==> src/rtl/sonar_ranger.sv <==
// sonar_ranger: HC-SR04 style trigger/echo ranging controller.
// Optional echo deglitch filter enabled by SONAR_DEGLITCH_EN.
module sonar_ranger #(
  parameter int unsigned CLKS_PER_US = 50,
  parameter int unsigned TRIG_US     = 10,
  parameter int unsigned TIMEOUT_US  = 30000,
  parameter int unsigned HOLDOFF_US  = 60000
) (
  input  logic        clk,
  input  logic        reset,
  input  logic        start,
  input  logic        echo,
  output logic        trig,
  output logic        busy,
  output logic        done,
  output logic        timeout,
  output logic [31:0] echo_us
);

  localparam int unsigned PW = $clog2(CLKS_PER_US);
  localparam logic [PW-1:0] PRE_MAX = PW'(CLKS_PER_US - 1);
  localparam logic [31:0] TRIG_LAST = 32'(TRIG_US - 1);
  localparam logic [31:0] TO_LAST   = 32'(TIMEOUT_US - 1);
  localparam logic [31:0] TO_VAL    = 32'(TIMEOUT_US);
  localparam logic [31:0] HO_LAST   = 32'(HOLDOFF_US - 1);

  typedef enum logic [2:0] {
    S_IDLE,
    S_TRIG,
    S_WAIT,
    S_MEAS,
    S_DONE,
    S_HOLD
  } state_t;

  state_t state_q, state_d;
  logic [PW-1:0] pre_q;
  logic [31:0] cnt_q;
  logic [31:0] echo_us_q;
  logic timeout_q;
  logic s1_q, s2_q;
  logic echo_f;
  logic tick;
  logic pre_clr, cnt_clr, cnt_inc;
  logic res_ld, res_to;
  logic [31:0] res_us;

  // Two-flop synchronizer for the asynchronous echo pin
  always_ff @(posedge clk) begin
    if (!reset) begin
      s1_q <= 1'b0;
      s2_q <= 1'b0;
    end else begin
      s1_q <= echo;
      s2_q <= s1_q;
    end
  end

`ifdef SONAR_DEGLITCH_EN
  logic [2:0] hist_q;
  logic filt_q;

  // Filtered echo follows only after four equal consecutive samples
  always_comb begin
    echo_f = filt_q;
    if (hist_q == {3{s2_q}}) echo_f = s2_q;
  end

  // Sample history and held filter output
  always_ff @(posedge clk) begin
    if (!reset) begin
      hist_q <= 3'b000;
      filt_q <= 1'b0;
    end else begin
      hist_q <= {hist_q[1:0], s2_q};
      filt_q <= echo_f;
    end
  end
`else
  // Without the filter the synchronized echo drives decisions directly
  always_comb begin
    echo_f = s2_q;
  end
`endif

  assign tick = (pre_q == PRE_MAX);

  // Microsecond prescaler, restarted on each timed state entry
  always_ff @(posedge clk) begin
    if (!reset) begin
      pre_q <= '0;
    end else if (pre_clr || tick) begin
      pre_q <= '0;
    end else begin
      pre_q <= pre_q + 1'b1;
    end
  end

  // Microsecond counter shared by all timed states
  always_ff @(posedge clk) begin
    if (!reset) begin
      cnt_q <= '0;
    end else if (cnt_clr) begin
      cnt_q <= '0;
    end else if (cnt_inc) begin
      cnt_q <= cnt_q + 32'd1;
    end
  end

  // Next-state and result capture decisions
  always_comb begin
    state_d = state_q;
    pre_clr = 1'b0;
    cnt_clr = 1'b0;
    cnt_inc = 1'b0;
    res_ld  = 1'b0;
    res_to  = 1'b0;
    res_us  = '0;
    unique case (state_q)
      S_IDLE: begin
        if (start) begin
          state_d = S_TRIG;
          pre_clr = 1'b1;
          cnt_clr = 1'b1;
        end
      end
      S_TRIG: begin
        if (tick && cnt_q == TRIG_LAST) begin
          state_d = S_WAIT;
          pre_clr = 1'b1;
          cnt_clr = 1'b1;
        end else if (tick) begin
          cnt_inc = 1'b1;
        end
      end
      S_WAIT: begin
        if (echo_f) begin
          state_d = S_MEAS;
          pre_clr = 1'b1;
          cnt_clr = 1'b1;
        end else if (tick && cnt_q == TO_LAST) begin
          state_d = S_DONE;
          res_ld  = 1'b1;
          res_to  = 1'b1;
        end else if (tick) begin
          cnt_inc = 1'b1;
        end
      end
      S_MEAS: begin
        // The rise cycle belongs to the pulse, so a tick on the
        // falling cycle still counts toward the width.
        if (!echo_f) begin
          state_d = S_DONE;
          res_ld  = 1'b1;
          res_us  = cnt_q + (tick ? 32'd1 : 32'd0);
        end else if (tick && cnt_q == TO_LAST) begin
          state_d = S_DONE;
          res_ld  = 1'b1;
          res_us  = TO_VAL;
          res_to  = 1'b1;
        end else if (tick) begin
          cnt_inc = 1'b1;
        end
      end
      S_DONE: begin
        state_d = S_HOLD;
        pre_clr = 1'b1;
        cnt_clr = 1'b1;
      end
      S_HOLD: begin
        if (tick && cnt_q == HO_LAST) begin
          state_d = S_IDLE;
        end else if (tick) begin
          cnt_inc = 1'b1;
        end
      end
      default: state_d = S_IDLE;
    endcase
  end

  // State and result registers; results show during the done cycle
  always_ff @(posedge clk) begin
    if (!reset) begin
      state_q   <= S_IDLE;
      echo_us_q <= '0;
      timeout_q <= 1'b0;
    end else begin
      state_q <= state_d;
      if (res_ld) begin
        echo_us_q <= res_us;
        timeout_q <= res_to;
      end
    end
  end

  assign trig    = (state_q == S_TRIG) & reset;
  assign busy    = (state_q != S_IDLE);
  assign done    = (state_q == S_DONE);
  assign timeout = timeout_q;
  assign echo_us = echo_us_q;

endmodule

==> config.mk <==
export PLATFORM = ihp-sg13g2
export DESIGN_NAME = sonar_ranger
export DESIGN_NICKNAME = d
export VERILOG_FILES = /design/src/rtl/sonar_ranger.sv
export SDC_FILE = /design/constraint.sdc
export NUM_CORES = 1
export LEC_CHECK = 0
export BUFFER_PORTS_ARGS = -buffer_cell sg13g2_buf_2
export CAP_MARGIN = 15
export CORE_MARGIN = 17
export CORE_UTILIZATION = 50
export CTS_CLUSTER_SIZE = 7
export DETAILED_ROUTE_END_ITERATION = 8
export PLACE_DENSITY = 0.78
export SETUP_SLACK_MARGIN = 0.05
export SLEW_MARGIN = 5
export SYNTH_ARGS = -nofsm -noshare
export SYNTH_HDL_FRONTEND = slang
export SYNTH_SLANG_ARGS = --single-unit
==> constraint.sdc <==
create_clock -name clk -period 1.5 [get_ports clk]
set_input_delay 0.075 -clock clk [delete_from_list [all_inputs] [get_ports clk]]
set_output_delay 0.075 -clock clk [all_outputs]
set_load 0.01 [all_outputs]
Word level (Yosys, flattened, before mapping). Index checks and enable logic that the tools add are counted.

Word-level logic and storage cells: 61. Bits in registers: 76. Output and inout bits: 36. Bits of input ports: 4. Memories kept: 0. Bits in writable memories: 0. ROM bits: 0. Bits in latches: 0.

Divide/modulo/power cells: 0. Multiplexer cells: 28. Bitwise gates (word level): 2. Multipliers: 0. Reductions and logical operators: 9. Magnitude comparators: 0. Add/subtract/negate cells: 3. Shift-type cells: 0. Equal/unequal tests: 12.

Operator list (count): $mux W32 (2); $add A32 B1 Y32 (1); $add A32 B1 Y32 const B (1); $eq A32 B15 Y1 const B (1); $eq A32 B16 Y1 const B (1); $eq A32 B4 Y1 const B (1); $mux W3 (6); $pmux W3 S6 (1); $mux W15 (1); $mux W1 (14); $pmux W1 S4 (2); $add A6 B1 Y6 const B (1); $eq A3 B2 Y1 const B (2); $eq A3 B3 Y1 const B (2); $eq A6 B6 Y1 const B (1); $ne A2 B2 Y1 const B (3); $pmux W1 S2 (2); $reduce_or A2 Y1 (2); $eq A3 B1 Y1 const B (1); $logic_and A1 B1 Y1 (3); $logic_not A3 Y1 (1); $reduce_and A3 Y1 (1); $reduce_bool A3 Y1 (1); $and A1 B1 Y1 (1); other kinds (2) (2).

Logic depth before layout (Yosys ltp). Gate-level depths: netlist (run 1).

Depth in word-level cells: 6. Mapped depth: 11. Depth with buffers taken out: 7.

Worst setup path before layout (run 1). No wires, ideal clock.

Path kind: register -> register. Start point: reg cnt_q[2]. End point: reg cnt_q[14]. Slack: -0.028 ns. Buffers on the path: 3. Data required time: 1.374 ns. Setup time: 0.126 ns. Period minus slack after synthesis: 1.528 ns. Stages on the path, launching flop included: 11. Data arrival time: 1.402 ns. Path through: dfrbpq_1 -> buf_8 -> and3_1 -> nand4_1 -> buf_4 -> nor4_1 -> a21o_1 -> buf_8 -> a21oi_2 -> a21o_1 -> a21oi_1.

Word-level cells in the longest chain between the ends: 5. Elaborated cells between the ends (all ways): 16. Those cells by class: add/sub (1); eq/ne (3); mux (8); reduce/logical (4).

RTL lines: from (decl) (RTL line 38) `logic [31:0] cnt_q;`; from (signal assigned) (RTL line 106) `cnt_q <= cnt_q + 32'd1;`; branches (longest 5 deep; another with $add A32 B1 Y32).

Several ways; the timed one is not identified. A chain may end at the register's enable or synchronous reset.

Worst setup path in the final report (run 1).
Start point: reg cnt_q[9]. End point: reg cnt_q[20].

The elaborated chain is that of the path after synthesis.

==> results of run 1 <==
-- cell usage after synthesis --
cell / number
and4_1: 4
nor4_1: 10
o21ai_1: 38
buf_4: 8
xnor2_1: 29
nor2b_2: 1
nor3_2: 1
or3_1: 20
buf_2: 9
or4_1: 1
buf_8: 7
nand3b_1: 3
a21oi_1: 38
nand2b_1: 7
mux2_1: 1
nor2b_1: 4
and3_1: 9
a21o_2: 1
a221oi_1: 5
nand4_1: 16
nor2_1: 45
inv_1: 18
xor2_1: 16
nand2_1: 24
dfrbpq_1: 76
nor3_1: 8
and2_1: 15
nand3_1: 21
buf_1: 24
a21oi_2: 4
nand2_2: 1
or2_1: 1
tiehi: 1
a21o_1: 28
-- worst paths after layout --
| kind | to | start | cells after the start |
|---|---|---|---|
| worst max-delay path | cnt_q[20] | cnt_q[9] | 11 |
| worst max register to register | cnt_q[20] | cnt_q[9] | 11 |
| worst min register to register | echo_f | s1_q | 1 |
| worst min-delay path | state_q[0] | start | 4 |
-- power by group --
part	switching [mW]	total (mW)	internal, mW
combinational	0.371	0.752	0.381
clock	0.546	1.36	0.811
sequential	0.0221	2.82	2.80
total	0.939	4.93	3.99
-- final cells by class --
| class | instances | area, µm² | area share [%] |
|---|---|---|---|
| clock inverters | 4 | 21.8 | 0.208 |
| repair buffers | 185 | 1850 | 17.6 |
| clock buffers | 17 | 392 | 3.74 |
| multi-input cells | 351 | 3840 | 36.6 |
| flip-flops and latches | 76 | 3730 | 35.6 |
| inverters | 18 | 98.0 | 0.935 |
| tie cells | 76 | 552 | 5.26 |
-- metal layers --
| layer | GRT usage (%) | vias to the layer above | routed length [µm] |
|---|---|---|---|
| Metal5 | 0 | - | 19 |
| Metal3 | 13.2 | 177 | 7000 |
| Metal4 | 0.351 | 4 | 1010 |
| Metal2 | 21.4 | 1873 | 8440 |
| Metal1 | - | 2149 | - |
-- flip-flops by register name, indices dropped and copies added, names as in the netlist --
name,cells
echo_us,32
cnt_q,32
pre_q,6
timeout,1
echo_f,1
s1_q,1
state_q,3
-- per-stage QoR --
| step | instance area (µm²) | setup slack [ns] | utilization [%] | hold slack (ns) | setup TNS (ns) |
|---|---|---|---|---|---|
| detailed placement | 9310 | -0.240 | 59.1 | 0.240 | -7.54 |
| global route | 10500 | -0.292 | 66.5 | 0.0535 | -13.63 |
| global placement | 9310 | -0.129 | 59.1 | 0.235 | -2.71 |
| finish | 10500 | -0.179 | 66.5 | 0.0846 | -6.97 |
| floorplan | 8640 | 0.0195 | - | 0.166 | 0 |
| CTS | 10100 | -0.0730 | 63.9 | 0.0532 | -2.14 |
-- cells by family (layout without fill, tap and decap cells) --
group	after synthesis	count (layout)
other cells	1	76
compound gates	114	114
simple gates	191	191
mux	1	1
buf+inv	66	224
flops	76	76
xor+xnor	45	45
-- timing repair --
item                                   CTS  global route
endpoints found under the hold margin    2             0
pin swaps                               51            42
setup buffers                           14            21
gates resized for setup                 32            42
setup endpoints to repair               69            70
hold buffers                             2             0
-- worst max-delay path, delay by kind of cell (launching register included) --
kind,cells,cell delay [ns]
and+or+nand+nor,3,0.55
buffers and inverters,4,0.42
AOI/OAI and AO/OA,4,0.39
DFF,1,0.19
==> flow_summary_export.csv, run 1 <==
group,metric,value,unit
run_status,violations,"fanout limit, setup timing",
logic_synthesis,postSynthAreaPerCell,16.3,µm²
sta,setup_slack,-0.179,ns
cells_and_area,instances_no_fill,727,
worst_setup_path,endpoint_kind,"flip-flop",
placed_design,routabilityCongestion,0.470,
job,maxCapViolations,0,
sta,period_share,112,%
logic_synthesis,syn_area,0.00804,mm²
cells_and_area,final_cell_mix,"buf_1, tiehi, dfrbpq_1",
global_route,grtUsageTotal,8.50,%
cells_and_area,n_antenna_cell,0,
worst_setup_path,cp_cell_sequence,"nor4_2 -> nand3b_1 -> buf_2 -> nor4_2 -> a21oi_2 -> buf_1 -> a21oi_2 -> buf_8 -> buf_16 -> o21ai_1 -> a21oi_1",
power,peakVddDrop,0.00940,V
cells_and_area,drive_above_1_share,19.1,%
sta,setup_violations,67,
logic_synthesis,synth_cells,494,
sta,slew_viol_final,0,
worst_setup_path,critPathLaunchType,"flip-flop",
logic_synthesis,yosys_warnings,1,
drt,post_drt_via_cell_ratio,5.78,
run_status,outcome,"finished, violations left",
sta,max_slew_margin,87.9,%
global_route,first_global_vias,4200,
clock_tree,cts_tree,"built",
placed_design,io_buffer_count,39,
cells_and_area,nets,729,
drt,dr.pass1.iters,5,
floorplanning,start_util,51.0,%
clock_tree,htree_levels,4,
logic_synthesis,synthSimpleGateAreaFrac,22.5,%
cells_and_area,final_common_cell,"buf_1",
floorplanning,io_pins,40,
floorplanning,fp.dieH,161,µm
placed_design,dp.cells,673,
sta,fanout_violations,1,
logic_synthesis,synth_compound_area_share,14.8,%
drt,num_vias,4203,
power,power.density,470,mW/mm²
logic_synthesis,yosysTopAreaCell,"dfrbpq_1",
sta,period_minus_slack,1.68,ns
worst_setup_path,cp.arrival,1.88,ns
sta,finClkSkew,0.00416,ns
sta,worstMarginPinSlew,0.304,ns
floorplanning,die_area,0.0259,mm²
drt,drtIter0Drc,306,
clock_tree,cts_inserted_buffers,17,
floorplanning,coreArea,0.0157,mm²
power,leakagePower,402,nW
logic_synthesis,synth_comb_area_leader,"simple AND/OR/NAND/NOR gates",
logic_synthesis,synth_top_area_share,46.3,%
clock_tree,clock_path_buffers,2,
worst_setup_path,crit_type,"reg2reg",
drt,antenna_left,0,
power,power,4.93,mW
sta,timing.fmax,596,MHz
sta,rsz0062_at_grt,"yes",
cells_and_area,n_fill_cell,727,
worst_setup_path,required,1.70,ns
logic_synthesis,ys_ff_latch,76,
logic_synthesis,synthMuxAreaShare,0.226,%
global_route,antenna_found_initial,0,
worst_setup_path,timing.critical_path.fanout_max,8,
hold_path,hold_path.class,"in2reg",
global_route,grt-ovfl-total,0,
floorplanning,die_w,161,µm
logic_synthesis,synth.distinct_cells,34,
global_route,grt_max_degree,17,
drt,finalWirelength,16500,µm
logic_synthesis,seq_area_frac_synth,46.3,%
worst_setup_path,cp_slowest_stage_delay,0.21,ns
clock_tree,clkLatencyLatePin,0.33,ns
global_route,grt_first_pass_wirelength,25500,µm
clock_tree,numClockSinks,76,
worst_setup_path,r2r_setup_slack,-0.18,ns
placed_design,hpwl,12300,µm
worst_setup_path,cp_slowest_cell,"nor4_2",
logic_synthesis,synth_area_leaders,"dfrbpq_1, xnor2_1, a21o_1, a21oi_1, o21ai_1",
clock_tree,clk_pin_slew,0.03,ns
sta,finalHoldViolCount,0,
logic_synthesis,yosys.area_share.xor_xnor,8.13,%
drt,wire_per_inst,22.7,µm
drt,drc_errors,0,
floorplanning,fp-row-count,33,
clock_tree,clockRootBuffer,"buf_4",
cells_and_area,area_growth,30.4,%
floorplanning,taps,0,
Note: power is estimated with default switching activity, not from simulation.
==> run 2: changes to the inputs <==
- PLACE_DENSITY: 0.78 -> 0.73
==> run 2 against run 1 <==
  * Register-to-register slack improved by 0.09 ns
  * Worst hold slack got worse by 0.026 ns
  * Highest routed layer is now Metal4
  * The run still ends with fanout limit, setup timing unresolved
  * Critical path depth is 1 higher
==> flow_summary_export.csv, run 2 (synthesis gave the netlist of run 1 again) <==
group,metric,value,unit
floorplanning,fp-row-count,33,
worst_setup_path,cp_slowest_cell,"dfrbpq_1",
clock_tree,numClockSinks,76,
drt,dr_wl_metal4,598,µm
run_status,violations,"fanout limit, setup timing",
worst_setup_path,timing.critical_path.fanout_max,8,
power,combPwrFrac,14.3,%
cells_and_area,nets,721,
power,peakVddDrop,0.0108,V
floorplanning,coreArea,0.0157,mm²
floorplanning,die_w,161,µm
drt,wire_per_inst,22.1,µm
worst_setup_path,cp.arrival,1.79,ns
sta,rsz0062_at_grt,"yes",
clock_tree,clockRootBuffer,"buf_4",
worst_setup_path,critical_path_depth,12,
worst_setup_path,worstReg2RegEnd,"cnt_q[3]",
placed_design,io_buffer_count,39,
global_route,first_global_vias,4103,
power,power.density,469,mW/mm²
floorplanning,fp.dieH,161,µm
power,leakagePower,396,nW
sta,fanout_violations,1,
placed_design,routabilityCongestion,0.473,
drt,drc_errors,0,
power,p_sw,0.925,mW
power,seqPwrFrac,57.9,%
power,p_clk_share,27.8,%
worst_setup_path,critPathLaunchType,"flip-flop",
floorplanning,die_area,0.0259,mm²
worst_setup_path,cp-startpoint,"pre_q[0]",
worst_setup_path,endpoint_kind,"flip-flop",
worst_setup_path,required,1.70,ns
floorplanning,start_util,51.0,%
sta,max_slew_margin,88.9,%
drt,finalWirelength,15900,µm
cells_and_area,drive_above_1_share,17.7,%
sta,timing.fmax,629,MHz
sta,period_share,106,%
cells_and_area,area_growth,29.1,%
global_route,grt-ovfl-total,0,
drt,num_vias,4063,
clock_tree,htree_levels,4,
hold_path,hold_path.class,"in2reg",
sta,period_minus_slack,1.59,ns
cells_and_area,n_antenna_cell,0,
global_route,grt_max_degree,17,
clock_tree,clk_pin_slew,0.03,ns
sta,worstMarginPinSlew,0.279,ns
cells_and_area,final_cell_mix,"buf_1, tiehi, dfrbpq_1",
placed_design,dp.cells,675,
worst_setup_path,cp_cell_sequence,"nor2b_2 -> buf_2 -> buf_1 -> nand4_1 -> buf_2 -> nor4_2 -> o21ai_1 -> a21oi_2 -> buf_8 -> buf_16 -> o21ai_1 -> a21oi_1",
sta,slew_viol_final,0,
drt,dr.pass1.iters,4,
sta,setup_violations,61,
placed_design,hpwl,12000,µm
floorplanning,taps,0,
sta,setup_slack,-0.0892,ns
worst_setup_path,r2r_setup_slack,-0.09,ns
power,intPower,3.94,mW
worst_setup_path,path_buf_inv,5,
global_route,grtUsageTotal,8.40,%
sta,finClkSkew,0.00587,ns
drt,post_drt_via_cell_ratio,5.65,
clock_tree,cts_inserted_buffers,17,
global_route,antenna_found_initial,0,
drt,antenna_left,0,
floorplanning,io_pins,40,
worst_setup_path,reg2reg_depth,12,
cells_and_area,final_common_cell,"buf_1",
worst_setup_path,cp_slowest_stage_delay,0.18,ns
clock_tree,clkLatencyLatePin,0.34,ns
power,switching_share,19.0,%
run_status,outcome,"finished, violations left",
worst_setup_path,crit_type,"reg2reg",
sta,worst_hold_slack,0.0587,ns
drt,drtIter0Drc,220,
worst_setup_path,cpLargestDelayFamily,"buffers and inverters",
drt,route.metal3.wl,6860,µm
job,maxCapViolations,0,
drt,metal2_length,8420,µm
worst_setup_path,cp-endpoint,"cnt_q[3]",
global_route,grt_first_pass_wirelength,25100,µm
clock_tree,cts_tree,"built",
worst_setup_path,r2r-start,"pre_q[0]",
clock_tree,clock_path_buffers,2,
sta,setup_tns,-3.49,ns
cells_and_area,instances_no_fill,719,
sta,finalHoldViolCount,0,
[run 2: cell count changes in the layout (fill, tap and decap cells not counted), sizes merged]
cell / previous run / this run
buf: 200 / 192
[run 2: worst min path at each step]
stage / startpoint / to / slack [ns] / cells past startpoint
6_report: start / state_q[0] / 0.06 / 4
3_5_place_dp: echo / s1_q / 0.24 / 2
4_1_cts: start / state_q[0] / 0.04 / 4
3_3_place_gp: echo / s1_q / 0.23 / 2
5_1_grt: start / state_q[0] / 0.06 / 4
2_1_floorplan: echo / s1_q / 0.17 / 1
[run 2: per-layer routing]
| metal | vias to the layer above | share of wire (%) | track usage, % |
|---|---|---|---|
| Metal5 | - | 0 | 0 |
| Metal1 | 2127 | - | - |
| Metal2 | 1853 | 53 | 21.1 |
| Metal3 | 83 | 43 | 13.1 |
| Metal4 | 0 | 3.8 | 0.421 |
[run 2: worst min-delay path, delay by kind of cell]
kind          cells  cell delay, ns
buf+inv           1            0.05
simple gates      3            0.19
[run 2: power by group through the flow]
stage | clock network [mW] | logic, mW | registers, mW
3_3_place_gp | 0 | 0.456 | 2.84
2_1_floorplan | 0 | 0.345 | 2.84
3_5_place_dp | 0 | 0.468 | 2.85
6_report | 1.35 | 0.696 | 2.82
4_1_cts | 1.38 | 0.583 | 2.82
5_1_grt | 1.47 | 0.746 | 2.82
[run 2: metrics by stage]
step	total power [mW]	setup WS, ns	utilization [%]	cell area [µm²]
floorplan	3.19	0.0195	-	8640
global placement	3.30	-0.0921	59.5	9370
detailed placement	3.31	-0.121	59.5	9370
CTS	4.78	-0.0384	64.4	10100
global route	5.04	-0.225	65.9	10400
finish	4.87	-0.0892	65.9	10400
[run 2: area by class of cell]
cell class                      instances  area (µm²)
Tie cell                               76         552
Sequential cell                        76        3730
Timing Repair Buffer                  177        1750
Multi-Input combinational cell        351        3840
Inverter                               18        98.0
Clock buffer                           17         392
Fill cell                             776        5370
Clock inverter                          4        21.8
[run 2: timing repair]
item / 4_1_cts / 5_1_grt
setup endpoints to repair: 65 / 70
hold buffers: 2 / 0
setup buffers: 18 / 8
pin swaps: 44 / 22
gates resized for setup: 28 / 29
endpoints found under the hold margin: 3 / 0
==> run 3: changes to the inputs <==
- CORE_UTILIZATION: 50 -> 30
- CTS_CLUSTER_DIAMETER: default -> 40
- PLACE_DENSITY: 0.73 -> default
==> run 3 against run 2 <==
  * Cell area rose by 6.8%
  * Critical path type unchanged
  * The flow still finishes with violations (fanout limit, setup timing)
  * Die area rose by 51%
  * Sequential share of layout area fell by 2.2 points
  * Critical endpoint is now cnt_q[31]
  * Clock power rose by 70%
  * First-iteration DRC count rose by 25%
==> flow_summary_export.csv, run 3 (synthesis gave the netlist of run 1 again) <==
group,metric,value,unit
global_route,antenna_found_initial,0,
drt,dr_wl_metal4,497,µm
worst_setup_path,reg2reg_depth,11,
worst_setup_path,cp_slowest_stage_delay,0.18,ns
drt,drtIter0Drc,274,
clock_tree,clkLatencyLatePin,0.30,ns
worst_setup_path,timing.critical_path.fanout_max,6,
cells_and_area,n_fill_cell,1560,
placed_design,routabilityCongestion,0.464,
global_route,grtUsageTotal,5.91,%
sta,rsz0062_at_grt,"yes",
global_route,grt_first_pass_wirelength,26900,µm
sta,setup_slack,-0.0975,ns
sta,period_minus_slack,1.60,ns
worst_setup_path,endpoint_kind,"flip-flop",
cells_and_area,final_common_cell,"buf_1",
clock_tree,clk_pin_slew,0.03,ns
run_status,violations,"fanout limit, setup timing",
floorplanning,die_area,0.0391,mm²
cells_and_area,drive_above_1_share,20.6,%
hold_path,hold_path.class,"in2reg",
sta,finClkSkew,0.0126,ns
drt,num_vias,4137,
worst_setup_path,cp_cell_sequence,"and3_1 -> nand4_1 -> buf_4 -> buf_1 -> nor3_2 -> buf_8 -> buf_8 -> nand4_1 -> a21o_1 -> xnor2_1 -> and2_1",
floorplanning,coreArea,0.0259,mm²
global_route,grt_max_degree,17,
sta,period_share,106,%
placed_design,placed_area,0.00950,mm²
placed_design,io_buffer_count,39,
worst_setup_path,cp-startpoint,"cnt_q[1]",
drt,wire_per_inst,23.0,µm
worst_setup_path,critPathLaunchType,"flip-flop",
worst_setup_path,cp.arrival,1.78,ns
drt,metal2_length,8640,µm
sta,worstMarginPinSlew,0.292,ns
worst_setup_path,r2r_setup_slack,-0.1,ns
sta,fanout_violations,1,
sta,setup_violations,60,
global_route,grt-ovfl-total,0,
drt,drc_errors,0,
floorplanning,die_w,198,µm
drt,dr.pass1.iters,4,
worst_setup_path,cp_slowest_cell,"dfrbpq_1",
drt,dr.max_layer_used,"Metal4",
floorplanning,io_pins,40,
worst_setup_path,critical_path_depth,11,
drt,antenna_left,0,
drt,finalWirelength,16800,µm
global_route,first_global_vias,4319,
floorplanning,taps,0,
clock_tree,htree_levels,4,
cells_and_area,area_growth,37.9,%
worst_setup_path,required,1.68,ns
cells_and_area,postLayoutCellArea,0.0111,mm²
run_status,outcome,"finished, violations left",
floorplanning,fp.dieH,198,µm
power,peakVddDrop,0.0133,V
worst_setup_path,cp-endpoint,"cnt_q[31]",
worst_setup_path,r2r-start,"cnt_q[1]",
worst_setup_path,cpLargestDelayFamily,"simple AND/OR/NAND/NOR gates",
sta,finalHoldViolCount,0,
worst_setup_path,worstReg2RegEnd,"cnt_q[31]",
placed_design,hpwl,12900,µm
sta,slew_viol_final,0,
clock_tree,clock_path_buffers,2,
clock_tree,numClockSinks,76,
cells_and_area,nets,735,
worst_setup_path,path_buf_inv,4,
cells_and_area,final_cell_mix,"buf_1, tiehi, dfrbpq_1",
floorplanning,start_util,31.0,%
clock_tree,clockRootBuffer,"buf_8",
placed_design,pre_cts_ws,-0.163,ns
cells_and_area,n_antenna_cell,0,
power,leakagePower,999,nW
sta,max_slew_margin,88.4,%
job,maxCapViolations,0,
clock_tree,cts_inserted_buffers,17,
floorplanning,fp-row-count,42,
drt,post_drt_via_cell_ratio,5.64,
sta,timing.fmax,626,MHz
clock_tree,cts_tree,"built",
drt,route.metal3.wl,7710,µm
power,power.density,539,mW/mm²
worst_setup_path,crit_type,"reg2reg",
[run 3: cell types whose count changed in the layout (fill, tap and decap cells not counted), moves of 3 or more]
cell      before  now
buf_8         30   22
buf_16         3   21
buf_2         54   58
dfrbpq_2       3    6
dfrbpq_1      73   70
[run 3: through the flow]
step                      util (%)  hold WS (ns)  power [mW]  setup TNS [ns]  cells
after floorplan                  -         0.166        3.19               0    569
after global placement        36.7         0.237        3.39          -0.969    680
after detailed placement      36.7         0.245        3.41           -4.17    680
after CTS                     41.9        0.0480        5.90           -1.48    731
after global routing          42.8        0.0614        6.15          -10.15    733
final                         42.8        0.0764        5.98           -2.01    733
[run 3: repair_timing]
action | 4_1_cts | 5_1_grt
pin swaps | 33 | 48
endpoints found under the hold margin | 1 | 0
hold buffers | 1 | 0
setup buffers | 30 | 10
setup endpoints to repair | 68 | 71
resized for setup | 50 | 30
[run 3: layout make-up]
type	count	area (µm²)	share of cell area [%]
clock buffer	17	749	6.76
sequential	76	3730	33.7
tie	76	552	4.98
clock inverter	4	21.8	0.196
timing repair buffer	191	2050	18.5
multi-input combinational	351	3880	35.0
inverter	18	98.0	0.884
[run 3: worst min path at each step]
stage,from,depth (start not counted),to
6_report,reset,3,state_q[2]
3_5_place_dp,echo,2,s1_q
2_1_floorplan,echo,1,s1_q
3_3_place_gp,echo,2,s1_q
4_1_cts,reset,3,state_q[2]
5_1_grt,reset,3,state_q[2]
[run 3: tightest hold or removal path, stage by stage]
cell and delay, ns:
buf_2 0.08, inv_1 0.13, a21oi_2 0.05
[run 3: where the power goes]
part,internal (mW),switching (mW)
logic,0.472,0.394
clock network,1.60,0.685
registers,2.80,0.0225
[run 3: routing by layer]
| metal | vias up | track usage [%] |
|---|---|---|
| Metal1 | 2157 | - |
| Metal2 | 1883 | 14.6 |
| Metal3 | 97 | 9.59 |
| Metal4 | 0 | 0.0226 |
| Metal5 | - | 0 |
